--- config.mk ---
export PLATFORM = ihp-sg13g2
export DESIGN_NAME = mem_ctrl
export DESIGN_NICKNAME = d
export VERILOG_FILES = /design/src/rtl/mem_ctrl.sv
export SDC_FILE = /design/constraint.sdc
export NUM_CORES = 1
export LEC_CHECK = 0
export ABC_CLOCK_PERIOD_IN_PS = 3100
export BUFFER_PORTS_ARGS = -buffer_cell sg13g2_buf_2
export CELL_PAD_IN_SITES_DETAIL_PLACEMENT = 1
export CELL_PAD_IN_SITES_GLOBAL_PLACEMENT = 2
export CORE_UTILIZATION = 33
export CTS_CLUSTER_SIZE = 6
export DETAILED_ROUTE_END_ITERATION = 10
export PLACE_DENSITY_LB_ADDON = 0.25
export SYNTH_ARGS = -nofsm -noshare
export SYNTH_HDL_FRONTEND = slang
export SYNTH_SLANG_ARGS = --single-unit
--- constraint.sdc ---
create_clock -name clk -period 3.1 [get_ports clk]
set_clock_uncertainty 0.2 [all_clocks]
set_input_delay 0.465 -clock clk [delete_from_list [all_inputs] [get_ports clk]]
set_output_delay 0.465 -clock clk [all_outputs]
set_load 0.005 [all_outputs]
--- src/rtl/mem_ctrl.sv ---
// Purpose : MEM-stage load/store controller on an 8-bit RAM bus (1/2/4 little-endian byte accesses).
// Latency : load N bytes -> finish_o at T0+N+2; store N bytes -> finish_o at T0+N+1.
// Backpres: one request at a time, sampled only in IDLE; optional IO stall holds store strobes.
//
// Ports   : clk, rst (async, active high)
//           read_i/read_addr_i          load request (type, byte address)
//           write_i/write_addr_i/write_data_i  store request (type, byte address, data)
//           read_busy_o/write_busy_o/finish_o/read_data_o  status and extended load result
//           mem_din_i/mem_a_o/mem_dout_o/mem_wr_o          external RAM bus
//           io_buffer_full_i            only with MEM_CTRL_IO_STALL_EN
// Macro   : MEM_CTRL_IO_STALL_EN - stalls stores to addr[17:16]=2'b11 while io_buffer_full_i is high.
module mem_ctrl (
  input  logic        clk,
  input  logic        rst,
  input  logic [2:0]  read_i,
  input  logic [31:0] read_addr_i,
  input  logic [1:0]  write_i,
  input  logic [31:0] write_addr_i,
  input  logic [31:0] write_data_i,
  output logic        read_busy_o,
  output logic        write_busy_o,
  output logic [31:0] read_data_o,
  output logic        finish_o,
  input  logic [7:0]  mem_din_i,
  output logic [31:0] mem_a_o,
  output logic [7:0]  mem_dout_o,
  output logic        mem_wr_o
`ifdef MEM_CTRL_IO_STALL_EN
  ,
  input  logic        io_buffer_full_i
`endif
);

  typedef enum logic [1:0] {IDLE, READ, WRITE, DONE} state_t;

  state_t      r_state, w_next;
  logic [31:0] r_addr;
  logic [31:0] r_wdata;
  logic [31:0] r_rbuf;
  logic [2:0]  r_rtype;
  logic [2:0]  r_cnt;    // READ: cycles spent (issue index and receive index+1); WRITE: byte index
  logic [2:0]  r_n;      // transfer size in bytes: 1, 2 or 4

  logic [2:0]  w_n_rd, w_n_wr;
  logic        w_stall;
  logic        w_issue;
  logic [1:0]  w_lane;
  logic [31:0] w_rbuf;
  logic [31:0] w_ext;

  // Size decode; the unused load codes 110/111 fall through to a word.
  always_comb begin
    w_n_rd = 3'd4;
    case (read_i)
      3'b001, 3'b100: w_n_rd = 3'd1;
      3'b010, 3'b101: w_n_rd = 3'd2;
      default:        w_n_rd = 3'd4;
    endcase
    w_n_wr = 3'd4;
    case (write_i)
      2'b01:   w_n_wr = 3'd1;
      2'b10:   w_n_wr = 3'd2;
      default: w_n_wr = 3'd4;
    endcase
  end

`ifdef MEM_CTRL_IO_STALL_EN
  // The IO window is selected by the base address of the store, not addr+k.
  assign w_stall = (r_state == WRITE) && (r_addr[17:16] == 2'b11) && io_buffer_full_i;
`else
  assign w_stall = 1'b0;
`endif

  // In READ the last cycle only collects the final byte, so no address is issued then.
  assign w_issue = (r_state == WRITE) || ((r_state == READ) && (r_cnt < r_n));

  assign read_busy_o  = (r_state == READ);
  assign write_busy_o = (r_state == WRITE);
  assign finish_o     = (r_state == DONE);
  assign mem_a_o      = w_issue ? (r_addr + {29'd0, r_cnt}) : 32'd0;
  assign mem_wr_o     = (r_state == WRITE) && !w_stall;

  always_comb begin
    mem_dout_o = 8'd0;
    if (r_state == WRITE) begin
      case (r_cnt[1:0])
        2'd0:    mem_dout_o = r_wdata[7:0];
        2'd1:    mem_dout_o = r_wdata[15:8];
        2'd2:    mem_dout_o = r_wdata[23:16];
        default: mem_dout_o = r_wdata[31:24];
      endcase
    end
  end

  // RAM data arriving now belongs to the address issued one cycle earlier (lane r_cnt-1).
  always_comb begin
    w_lane = r_cnt[1:0] - 2'd1;
    w_rbuf = r_rbuf;
    case (w_lane)
      2'd0:    w_rbuf[7:0]   = mem_din_i;
      2'd1:    w_rbuf[15:8]  = mem_din_i;
      2'd2:    w_rbuf[23:16] = mem_din_i;
      default: w_rbuf[31:24] = mem_din_i;
    endcase
  end

  always_comb begin
    w_ext = w_rbuf;
    case (r_rtype)
      3'b001:  w_ext = {{24{w_rbuf[7]}},  w_rbuf[7:0]};
      3'b010:  w_ext = {{16{w_rbuf[15]}}, w_rbuf[15:0]};
      3'b100:  w_ext = {24'd0, w_rbuf[7:0]};
      3'b101:  w_ext = {16'd0, w_rbuf[15:0]};
      default: w_ext = w_rbuf;
    endcase
  end

  always_comb begin
    w_next = r_state;
    case (r_state)
      IDLE: begin
        if (write_i != 2'd0)     w_next = WRITE;
        else if (read_i != 3'd0) w_next = READ;
      end
      READ:    if (r_cnt == r_n) w_next = DONE;
      WRITE:   if (!w_stall && (r_cnt == r_n - 3'd1)) w_next = DONE;
      default: w_next = IDLE;
    endcase
  end

  always_ff @(posedge clk or posedge rst) begin
    if (rst) begin
      r_state     <= IDLE;
      r_addr      <= 32'd0;
      r_wdata     <= 32'd0;
      r_rbuf      <= 32'd0;
      r_rtype     <= 3'd0;
      r_cnt       <= 3'd0;
      r_n         <= 3'd0;
      read_data_o <= 32'd0;
    end else begin
      r_state <= w_next;
      case (r_state)
        IDLE: begin
          r_cnt <= 3'd0;
          // A store wins over a simultaneous load; the load is dropped.
          if (write_i != 2'd0) begin
            r_addr  <= write_addr_i;
            r_wdata <= write_data_i;
            r_n     <= w_n_wr;
          end else if (read_i != 3'd0) begin
            r_addr  <= read_addr_i;
            r_rtype <= read_i;
            r_n     <= w_n_rd;
            r_rbuf  <= 32'd0;
          end
        end
        READ: begin
          r_cnt <= r_cnt + 3'd1;
          if (r_cnt != 3'd0) r_rbuf <= w_rbuf;
          if (r_cnt == r_n)  read_data_o <= w_ext;
        end
        WRITE: begin
          if (!w_stall) r_cnt <= r_cnt + 3'd1;
        end
        default: r_cnt <= 3'd0;
      endcase
    end
  end

endmodule
# ---- Yosys cells after proc, flatten, opt, wreduce, memory -nomap -nowiden
# Index checks and enable logic that the tools add are counted.
dict set report totals {
  latch_bits 0
  ramBits 0
  n_memories 0
  output_inout_bits 76
  romBits 0
  word_cells 83
  regBits 139
}
dict set report op_classes {
  magnitude_cmp 1
  add_sub_neg 4
  bitwise_logic 1
  shifts 0
  reduce_logical 20
  n_eq_ne 25
  muxes 24
  mul 0
  n_div 0
}
# op count
set op_table {}
lappend op_table {{two-way mux 32 bit} 6}
lappend op_table {{case mux 32 bit (4 select lines)} 1}
lappend op_table {{case mux 32 bit (2 select lines)} 1}
lappend op_table {{two-way mux 8 bit} 5}
lappend op_table {{adder 32 x 3 -> 32 bit} 1}
lappend op_table {{case mux 8 bit (3 select lines)} 1}
lappend op_table {{== test 3 bit (second input constant)} 4}
lappend op_table {{case mux 3 bit (2 select lines)} 2}
lappend op_table {{== test 2 bit (second input constant)} 5}
lappend op_table {{two-way mux 3 bit} 3}
lappend op_table {{== test 2 x 1 -> 1 bit (second input constant)} 4}
lappend op_table {{two-way mux 2 bit} 4}
lappend op_table {{== test 3 x 1 -> 1 bit (second input constant)} 2}
lappend op_table {{== test 3 x 2 -> 1 bit (second input constant)} 2}
lappend op_table {{== test 3 bit} 2}
lappend op_table {{logical NOT 2 bit} 3}
lappend op_table {{inequality test 2 x 1 -> 1 bit (second input constant)} 3}
lappend op_table {{case mux 2 bit (3 select lines)} 1}
lappend op_table {{AND reduction 2 bit} 3}
lappend op_table {{AND reduction 3 bit} 2}
lappend op_table {{nonzero test 2 bit} 3}
lappend op_table {{nonzero test 3 bit} 2}
lappend op_table {{OR reduction 2 bit} 3}
lappend op_table {{inequality test 2 bit (second input constant)} 2}
lappend op_table {{other kinds (10)} 10}

# ---- Longest topological paths before layout
# Gate-level depths: netlist of the first run.
dict set report logic_depth {
  depth_word 6
  depth_mapped 9
}

# ---- Least setup slack after synthesis of the first run
# Ideal clock, no wire load.
dict set report synth_timing {
  kind {register -> output}
  from {reg r_cnt[0]}
  to {out mem_a_o[31]}
  stages_incl_launch_ff 9
  arrival_ps 1115
  setup_slack_ps 1320
  n_path_buf 3
  cell_sequence {dfrbpq_1 > buf_16 > and2_1 > a221oi_1 > buf_2 > or4_1 > buf_2 > or3_1 > a21oi_1}
}
dict set report synth_via {
  elab_chain_len 4
}
# item line
set synth_lines {}
lappend synth_lines {{start, declared} 41} ;# logic [2:0] r_cnt;
lappend synth_lines {{start signal, assigned} 159} ;# r_cnt <= r_cnt + 3'd1;
lappend synth_lines {{start signal, assigned} 164} ;# if (!w_stall) r_cnt <= r_cnt + 3'd1;
lappend synth_lines {{branches (longest 3 deep; another with adder 32 x 3 -> 32 bit)} --}
lappend synth_lines {{two-way mux 32 bit *} 80} ;# assign mem_a_o = w_issue ? (r_addr + {29'd0, r_cnt}) : 32'd0;
lappend synth_lines {{end, declared} 25} ;# output logic [31:0] mem_a_o,
# Mark *: on every way between the ends.

# ---- Worst setup path in the final report of the first run
dict set report layout_timing {
  from {reg r_cnt[1]}
  to {out mem_a_o[19]}
}
# Same word-level chain as after synthesis.

==> summary.txt, run 1 <==
Worst setup path
  – CP required: 2430 ps
  – Worst r2r path cells: 9
  – Critical setup path kind: reg -> out
  – Crit. End Element: output port
  – Critical Path AT: 2020 ps
  – Worst-path fanout max: 8
  – Startpoint types: flop

Global routing
  – GR Util Metal4: 0%
  – Pin count of the biggest net entering global routing: 17
  – Metal2 Use GR: 18.7%
  – Vias in the first global route: 7208
  – Metal3 usage: 12.3%
  – Overflow after GRT: 0
  – Total GRT Usage: 7.57%
  – First-pass GRT wire length: 50.2 mm
  – Global route hottest layer: Metal2
  – Initial antenna violation count: 0

Yosys
  – Cell with the most instances after synthesis: dfrbpq_1
  – Number of synthesized register bits: 139
  – Yosys warning count: 1
  – Seq/Total Area, Yosys: 49.3%
  – Cell Area, Synth: 13800 um2
  – Top cell type's share of synthesized area: 49.3%
  – Main synth FF type: dfrbpq_1
  – Mapped Avg Cell Area: 17.0 um2
  – Syn_nets: 924
  – Syn Inst Count: 813
  – Dominant cells by area after synthesis: dfrbpq_1 (49%), mux2_1 (8.8%), a21oi_1 (5.6%)
  – Top post-synthesis cells by count: dfrbpq_1 (139), nand2_1 (100), a21oi_1 (85)
  – Area leader, netlist: dfrbpq_1
  – Synth cell types: 35

Finish
  – FILL cells: 2816
  – Final nets: 1185
  – Area grow syn2layout: 23.3%
  – Antenna diode instance count: 0
  – Layout cell share with drive strength beyond 1: 22.3%

Route
  – First DRT Iteration DRCs: 222
  – # DRC: 0
  – TritonRoute pass-1 iters: 4
  – Vias: 6349
  – Final WL: 32.5 mm
  – Vias/cell: 5.86
  – Routed len/inst: 30.0 um
  – Post-DRT Antenna Nets: 0

Floorplanning
  – Initial Util: 33.8%
  – Die area: 57400 um2
  – Die W: 240 um
  – # IOs: 187
  – Die Span Y: 240 um
  – Cell Rows: 53
  – Core footprint: 40900 um2
  – TAP cells: 0

Power
  – Clk pwr share: 27.4%
  – Comb power frac: 27.3%
  – Internal: 5970 uW
  – LEAKAGE: 1.51 uW
  – Power Dens Cells: 473 nW/um2
  – Total power: 8050 uW
  – Switch Pwr: 2080 uW
  – Sequential share of power: 45.2%
  – Sw Share: 25.8%
  – VDD IR-drop max: 6.04 mV

Placed design
  – Port Buffers: 186
  – Gpl congestion: 0.554
  – DP HPWL: 25.6 mm

Timing
  – Slew HR: 77.8%
  – Final period util: 86.5%
  – RSZ-0062 raised after global routing: false
  – Setup TNS: 0 ps
  – Max Fclk: 373 MHz
  – Setup-failing EPs final: 0
  – Fin. Hold Viols: 0
  – Fin. max-slew vios: 0
  – Slew @ Worst Pin: 558 ps
  – Max-fanout violation count: 1
  – Min Tclk post-route: 2680 ps

Clock tree
  – CTS H-tree depth: 5
  – Post-cts gate resize count: 0
  – Clk buf depth: 3
  – Clk Latency, worst-skew pair: 370 ps
  – TritonCTS Buffers: 49
  – Hold-fix buffers, CTS: 0
  – Root buffer cell: buf_8
  – Post-CTS setup repair buffer count: 0
  – CTS tree: built
  – Sink Count: 139
  – Clock-pin slew on the worst setup and hold paths: 30 ps

Run status
  – Status: finished with violations
  – Failing checks: max-fanout violations

Worst hold path
  – WHS Path Cells: 2
  – Min-delay worst type: in -> reg

Flow run
  – Max-cap violations: 0
[worst paths after layout]
kind / startpoint / end / slack, ps
hold / removal: write_i[1] / r_n[0]$_DFFE_PP0P_ / 70
setup reg to reg: r_cnt[1]$_DFF_PP0_ / read_data_o[30]$_DFFE_PP0P_ / 1070
hold reg to reg: read_data_o[0]$_DFFE_PP0P_ / read_data_o[0]$_DFFE_PP0P_ / 80
setup / recovery: r_cnt[1]$_DFF_PP0_ / mem_a_o[19] / 420
min in group asynchronous: rst / read_data_o[14]$_DFFE_PP0P_ / 290
max in group asynchronous: rst / r_addr[10]$_DFFE_PP0P_ / 1820
[layer usage]
metal	routed length, um	part of all wire (%)
Metal5	0	0
Metal2	17800	55
Metal4	108	0.33
Metal3	14500	45
[power groups by stage]
| stage | Combinational [uW] | Sequential [uW] | Clock (uW) |
|---|---|---|---|
| 2_1_floorplan | 1530 | 3540 | 0 |
| 3_3_place_gp | 2230 | 3660 | 0 |
| 3_5_place_dp | 2250 | 3670 | 0 |
| 4_1_cts | 2260 | 3650 | 2250 |
| 5_1_grt | 2480 | 3710 | 2340 |
| 6_report | 2200 | 3640 | 2210 |
[layout by cell type, fill, tap and decap left out, types with 4 or more instances in the layout]
cell type  instances
o21ai_1           68
and4_1             5
nand4_1            4
nand3b_1           8
nor2_1            58
dfrbpq_1         139
nand2_1          100
buf_1             93
nor3_1             5
and2_1            31
mux2_1            67
xor2_1             4
buf_2            188
a22oi_1           24
nand3_1           10
a21oi_1           85
inv_1             47
nor2b_1           17
and3_1             5
nor4_1            13
buf_8             33
nand2b_1           7
or3_1              9
mux4_1             8
buf_16            16
xnor2_1           24
[stage by stage]
stage	instance area [um2]	util [%]	std cells	hold slack, ps	setup slack [ps]
floorplan	13800	-	813	62.0	1010
global placement	15500	37.8	1023	70.4	805
detailed placement	15500	37.8	1023	75.9	737
CTS	17000	41.7	1083	45.4	341
global route	17000	41.7	1083	48.1	185
finish	17000	41.7	1083	71.6	420
[flip-flops by register name, indices dropped and copies added (netlist names)]
register and flops:
r_n 3, r_wdata 32, r_addr 32, r_cnt 3, read_data_o 32, r_state 2, r_rbuf 32, r_rtype 3
[final cells by class]
cell class / instances / area [um2] / area share, %
clock buffers: 49 / 1500 / 8.83
clock inverters: 11 / 59.9 / 0.352
inverters: 38 / 214 / 1.26
multi-input cells: 565 / 6060 / 35.6
flip-flops and latches: 139 / 6810 / 40.0
repair buffers: 281 / 2380 / 14.0
[worst max-delay path: stages (launching register included)]
cell and delay (ps):
dfrbpq_1 220, buf_1 230, nor2b_1 150, o21ai_1 80
o21ai_1 90, and3_1 230, buf_2 170, buf_1 150
buf_1 160, a21oi_1 60, buf_2 90
[logic make-up after synthesis]
kind of cell | Yosys count | synth area share (%)
multiplexers | 75 | 11.0
XOR/XNOR | 28 | 2.94
AND/OR/NAND/NOR | 281 | 17.6
AO/OA/AOI/OAI | 181 | 12.3
buffers and inverters | 109 | 6.83
flip-flops | 139 | 49.3
(Power assumes the default switching activity.)
==> run 2, diff against run 1 <==
==> constraint.sdc (replaced) <==
create_clock -name clk -period 3.1 [get_ports clk]
set_clock_uncertainty 0.2 [all_clocks]
set_input_delay 0.465 -clock clk [delete_from_list [all_inputs] [get_ports clk]]
set_output_delay 0.465 -clock clk [all_outputs]
set_load 0.01 [all_outputs]
==> summary.txt, run 2 (same netlist as run 1, synthesis figures left out) <==
Run status
  – Status: finished with violations
  – Failing checks: max-fanout violations

Finish
  – Layout cell share with drive strength beyond 1: 22.4%
  – Most common cell after layout, fill and taps aside: buf_2
  – Most frequent cells in the layout: buf_2 (187), dfrbpq_1 (139), nand2_1 (100)
  – Register area: 6810 um2
  – FILL cells: 2817
  – Antenna diode instance count: 0
  – Multi-input logic area: 6060 um2
  – Non-filler instance count after layout: 1076
  – Final nets: 1178
  – Area grow syn2layout: 22.9%

Route
  – Vias: 6379
  – DRT Metal2 WL: 17.8 mm
  – First DRT Iteration DRCs: 230
  – Metal4 wire length: 104 um
  – # DRC: 0
  – Post-DRT Antenna Nets: 0
  – Final WL: 32.7 mm
  – TritonRoute pass-1 iters: 4
  – Routed len/inst: 30.4 um
  – Routed wl Metal3: 14.8 mm
  – Vias/cell: 5.93

Global routing
  – First-pass GRT wire length: 50.5 mm
  – Initial antenna violation count: 0
  – Pin count of the biggest net entering global routing: 17
  – Total GRT Usage: 7.60%
  – Vias in the first global route: 7225
  – Overflow after GRT: 0

Worst setup path
  – Top delay family on crit path: buffers and inverters
  – CP required: 2430 ps
  – Startpoint types: flop
  – Worst r2r path cells: 8
  – Reg2reg end: read_data_o[25]$_DFFE_PP0P_
  – Reg2reg start: r_cnt[1]$_DFF_PP0_
  – Critical Path AT: 1990 ps
  – WP buf/inv: 4
  – Reg2Reg Setup Slack: 1060 ps
  – Worst-path fanout max: 8
  – Critical setup path kind: reg -> out
  – Slowest stage cell, crit path: buf_1
  – Crit. path cell count: 9
  – Worst setup path startpoint: r_cnt[1]$_DFF_PP0_
  – Critical Path Max Stage Delay: 230 ps
  – Setup crit end: mem_a_o[22]
  – Crit. End Element: output port
  – Crit-path most repeated cell: buf_1
  – Cells along the critical path: buf_1 > nor2b_1 > o21ai_1 > o21ai_1 > and3_1 > buf_1 > buf_1 > a21oi_1 > buf_2

Floorplanning
  – Die area: 57400 um2
  – Initial Util: 33.8%
  – # IOs: 187
  – Core footprint: 40900 um2
  – Cell Rows: 53
  – TAP cells: 0
  – Die Span Y: 240 um
  – Die W: 240 um

Timing
  – Min Tclk post-route: 2660 ps
  – Final period util: 85.8%
  – Fin. max-slew vios: 0
  – Max Fclk: 376 MHz
  – Fin. Hold Viols: 0
  – Slew @ Worst Pin: 543 ps
  – Setup TNS: 0 ps
  – Slew HR: 78.3%
  – Max-fanout violation count: 1
  – RSZ-0062 raised after global routing: false
  – Setup-failing EPs final: 0
  – Min Hold Slack: 76.8 ps

Clock tree
  – Clk buf depth: 3
  – Sink Count: 139
  – Clk Latency, worst-skew pair: 370 ps
  – CTS tree: built
  – Post-CTS setup repair buffer count: 0
  – CTS H-tree depth: 5
  – Clock-pin slew on the worst setup and hold paths: 30 ps
  – Root buffer cell: buf_8
  – TritonCTS Buffers: 49
  – Post-cts gate resize count: 0
  – Hold-fix buffers, CTS: 0

Power
  – VDD IR-drop max: 3.62 mV
  – Power Dens Cells: 480 nW/um2
  – LEAKAGE: 1.51 uW

Worst hold path
  – Min-delay worst type: reg -> reg
  – Hold_sp: read_data_o[2]$_DFFE_PP0P_

Flow run
  – Max-cap violations: 0

Placed design
  – DP HPWL: 25.6 mm
  – Port Buffers: 186
  – Gpl congestion: 0.556
  – Placed cell count: 1016
==> run 2: report_power, final <==
group	internal, uW	total (uW)	switching (uW)
Clock	1540	2200	658
Sequential	3310	3640	331
Combinational	1120	2310	1190
Total	5970	8140	2180
==> run 2: how the worst min path moves through the flow <==
stage                                 end  slack, ps  depth (start not counted)
4_1_cts                r_n[0]$_DFFE_PP0P_         50                          2
3_3_place_gp       r_rbuf[17]$_DFFE_PP0P_         70                          2
2_1_floorplan      r_rbuf[27]$_DFFE_PP0P_         60                          2
3_5_place_dp   read_data_o[2]$_DFFE_PP0P_         80                          2
6_report       read_data_o[2]$_DFFE_PP0P_         80                          2
5_1_grt           r_wdata[23]$_DFFE_PP0P_         50                          2
==> run 2: stage by stage <==
| stage | worst slack [ps] | utilization (%) | cell area, um2 | total power (uW) |
|---|---|---|---|---|
| final | 440 | 41.5 | 17000 | 8140 |
| after global routing | 258 | 41.5 | 17000 | 8620 |
| after global placement | 822 | 37.7 | 15400 | 5980 |
| after CTS | 396 | 41.5 | 17000 | 8250 |
| after detailed placement | 794 | 37.7 | 15400 | 6010 |
| after floorplan | 1010 | - | 13800 | 5160 |
==> run 2: cell type report <==
class,count,area share (%)
Clock inverter,11,0.353
Sequential cell,139,40.1
Timing Repair Buffer,274,13.7
Clock buffer,49,8.86
Multi-Input combinational cell,565,35.7
Inverter,38,1.26
==> run 2: worst register-to-register path: cells and delay by family (launching register included) <==
family | cells | stage delay, ps
xor gates and xnor gates | 1 | 150
buffers and inverters | 5 | 970
and+or+nand+nor | 1 | 270
DFF | 1 | 220
AOI/OAI and AO/OA | 1 | 120
==> run 2: routing by layer <==
layer | vias to the layer above | track usage, % | part of all wire, %
Metal5 | - | 0 | 0
Metal4 | 0 | 0 | 0.32
Metal3 | 22 | 12.4 | 45
Metal2 | 2946 | 18.6 | 55
Metal1 | 3411 | - | -
==> run 3, diff against run 2 <==
--- a/config.mk
+++ b/config.mk
@@ -9,6 +9,7 @@
 export BUFFER_PORTS_ARGS = -buffer_cell sg13g2_buf_2
 export CELL_PAD_IN_SITES_DETAIL_PLACEMENT = 1
 export CELL_PAD_IN_SITES_GLOBAL_PLACEMENT = 2
+export CORE_ASPECT_RATIO = 0.9
 export CORE_UTILIZATION = 33
 export CTS_CLUSTER_SIZE = 6
 export DETAILED_ROUTE_END_ITERATION = 10
==> summary.txt, run 3 (same netlist as run 1, synthesis figures left out) <==
Run status
  – Status: finished with violations
  – Failing checks: max-fanout violations

Floorplanning
  – Die area: 57400 um2
  – Initial Util: 34.0%
  – Cell Rows: 50
  – Die W: 251 um
  – TAP cells: 0
  – Die Span Y: 229 um
  – # IOs: 187
  – Core footprint: 40600 um2

Placed design
  – DP HPWL: 26.3 mm
  – Gpl congestion: 0.562
  – Port Buffers: 186
  – Area after DPL: 15500 um2

Finish
  – Final nets: 1184
  – Antenna diode instance count: 0
  – Multi-input logic area: 6060 um2
  – Area grow syn2layout: 23.5%
  – Finished layout cell area: 17100 um2
  – Layout cell share with drive strength beyond 1: 22.7%
  – Most frequent cells in the layout: buf_2 (189), dfrbpq_1 (139), nand2_1 (100)
  – Most common cell after layout, fill and taps aside: buf_2
  – Register area: 6810 um2
  – FILL cells: 2799

Clock tree
  – TritonCTS Buffers: 49
  – Sink Count: 139
  – CTS tree: built
  – Root buffer cell: buf_8
  – Post-CTS setup repair buffer count: 0
  – Post-cts gate resize count: 0
  – Clk Latency, worst-skew pair: 370 ps
  – Hold-fix buffers, CTS: 0
  – Clk buf depth: 3
  – CTS H-tree depth: 5
  – Clock-pin slew on the worst setup and hold paths: 20 ps

Timing
  – Slew HR: 78.6%
  – Min Tclk post-route: 2570 ps
  – Final period util: 82.9%
  – Max-fanout violation count: 1
  – Slew @ Worst Pin: 536 ps
  – Max Fclk: 389 MHz
  – Fin. max-slew vios: 0
  – Fin. Hold Viols: 0
  – Setup-failing EPs final: 0
  – Setup TNS: 0 ps
  – RSZ-0062 raised after global routing: false

Power
  – Comb power frac: 28.7%
  – VDD IR-drop max: 5.25 mV
  – Internal: 5990 uW
  – Power Dens Cells: 479 nW/um2
  – Clk pwr share: 26.9%
  – Sequential share of power: 44.4%
  – LEAKAGE: 1.50 uW
  – Sw Share: 26.7%
  – Switch Pwr: 2190 uW

Route
  – Final WL: 32.8 mm
  – Vias/cell: 5.84
  – TritonRoute pass-1 iters: 4
  – Routed wl Metal3: 15.9 mm
  – Metal4 wire length: 34 um
  – First DRT Iteration DRCs: 163
  – # DRC: 0
  – Vias: 6324
  – Uppermost layer routed: Metal4
  – Post-DRT Antenna Nets: 0
  – Routed len/inst: 30.4 um
  – DRT Metal2 WL: 16.9 mm

Worst setup path
  – Crit. End Element: output port
  – Crit-path most repeated cell: buf_1
  – Critical Path Max Stage Delay: 220 ps
  – Critical Path AT: 1900 ps
  – Cells along the critical path: buf_1 > nor2b_1 > o21ai_1 > o21ai_1 > and3_1 > buf_1 > buf_1 > a21oi_1 > buf_2
  – Top delay family on crit path: buffers and inverters
  – CP required: 2430 ps
  – Worst-path fanout max: 8
  – WP buf/inv: 4
  – Startpoint types: flop
  – Slowest stage cell, crit path: dfrbpq_1
  – Critical setup path kind: reg -> out

Worst hold path
  – Min-delay worst type: reg -> reg

Global routing
  – First-pass GRT wire length: 50.2 mm
  – Total GRT Usage: 7.58%
  – Initial antenna violation count: 0
  – Vias in the first global route: 7182
  – Overflow after GRT: 0
  – Pin count of the biggest net entering global routing: 17

Flow run
  – Max-cap violations: 0
run 3: path summary, 6_finish.rpt:
kind	endpoint	slack, ps	from	cells after the start
worst max register to register	read_data_o[23]$_DFFE_PP0P_	1020	r_cnt[0]$_DFF_PP0_	8
worst max-delay path	mem_a_o[26]	530	r_cnt[1]$_DFF_PP0_	9
worst min-delay path	read_data_o[6]$_DFFE_PP0P_	80	read_data_o[6]$_DFFE_PP0P_	2
max in group asynchronous	r_n[1]$_DFFE_PP0P_	1790	rst	5
worst min register to register	read_data_o[6]$_DFFE_PP0P_	80	read_data_o[6]$_DFFE_PP0P_	2
min in group asynchronous	r_rbuf[28]$_DFFE_PP0P_	330	rst	3
run 3: worst reg2reg max path, stage delays in order (launching register included):
cell and delay, ps:
dfrbpq_1 170, buf_1 160, buf_1 330, nor2b_2 260, mux2_1 200, and3_1 100
nor3_2 220, buf_1 220, a22oi_1 90
run 3: cell type report:
type / instances / share of cell area (%)
repair buffers: 280 / 14.2
multi-input cells: 565 / 35.5
flip-flops and latches: 139 / 39.9
clock inverters: 11 / 0.351
inverters: 38 / 1.25
clock buffers: 49 / 8.81
run 3: per-layer routing:
metal / global-route usage [%] / vias to the layer above
Metal1: - / 3411
Metal2: 17.1 / 2905
Metal3: 13.5 / 8
Metal4: 0 / 0
Metal5: 0 / -
run 3: through the flow:
stage          total power, uW  utilization (%)  instances  setup WS, ps  hold WS (ps)
6_report                  8180             42.0       1082           531          79.3
3_5_place_dp              6050             38.1       1022           880          75.5
2_1_floorplan             5160                -        813          1010          62.0
3_3_place_gp              6030             38.1       1022           969          70.4
4_1_cts                   8280             42.0       1082           509          51.5
5_1_grt                   8660             42.0       1082           347          45.7
run 3: power by group through the flow:
stage | Clock, uW | Combinational, uW | Sequential [uW]
after global routing | 2330 | 2620 | 3710
after detailed placement | 0 | 2390 | 3670
after global placement | 0 | 2370 | 3660
after floorplan | 0 | 1600 | 3560
final | 2200 | 2340 | 3630
after CTS | 2230 | 2400 | 3650
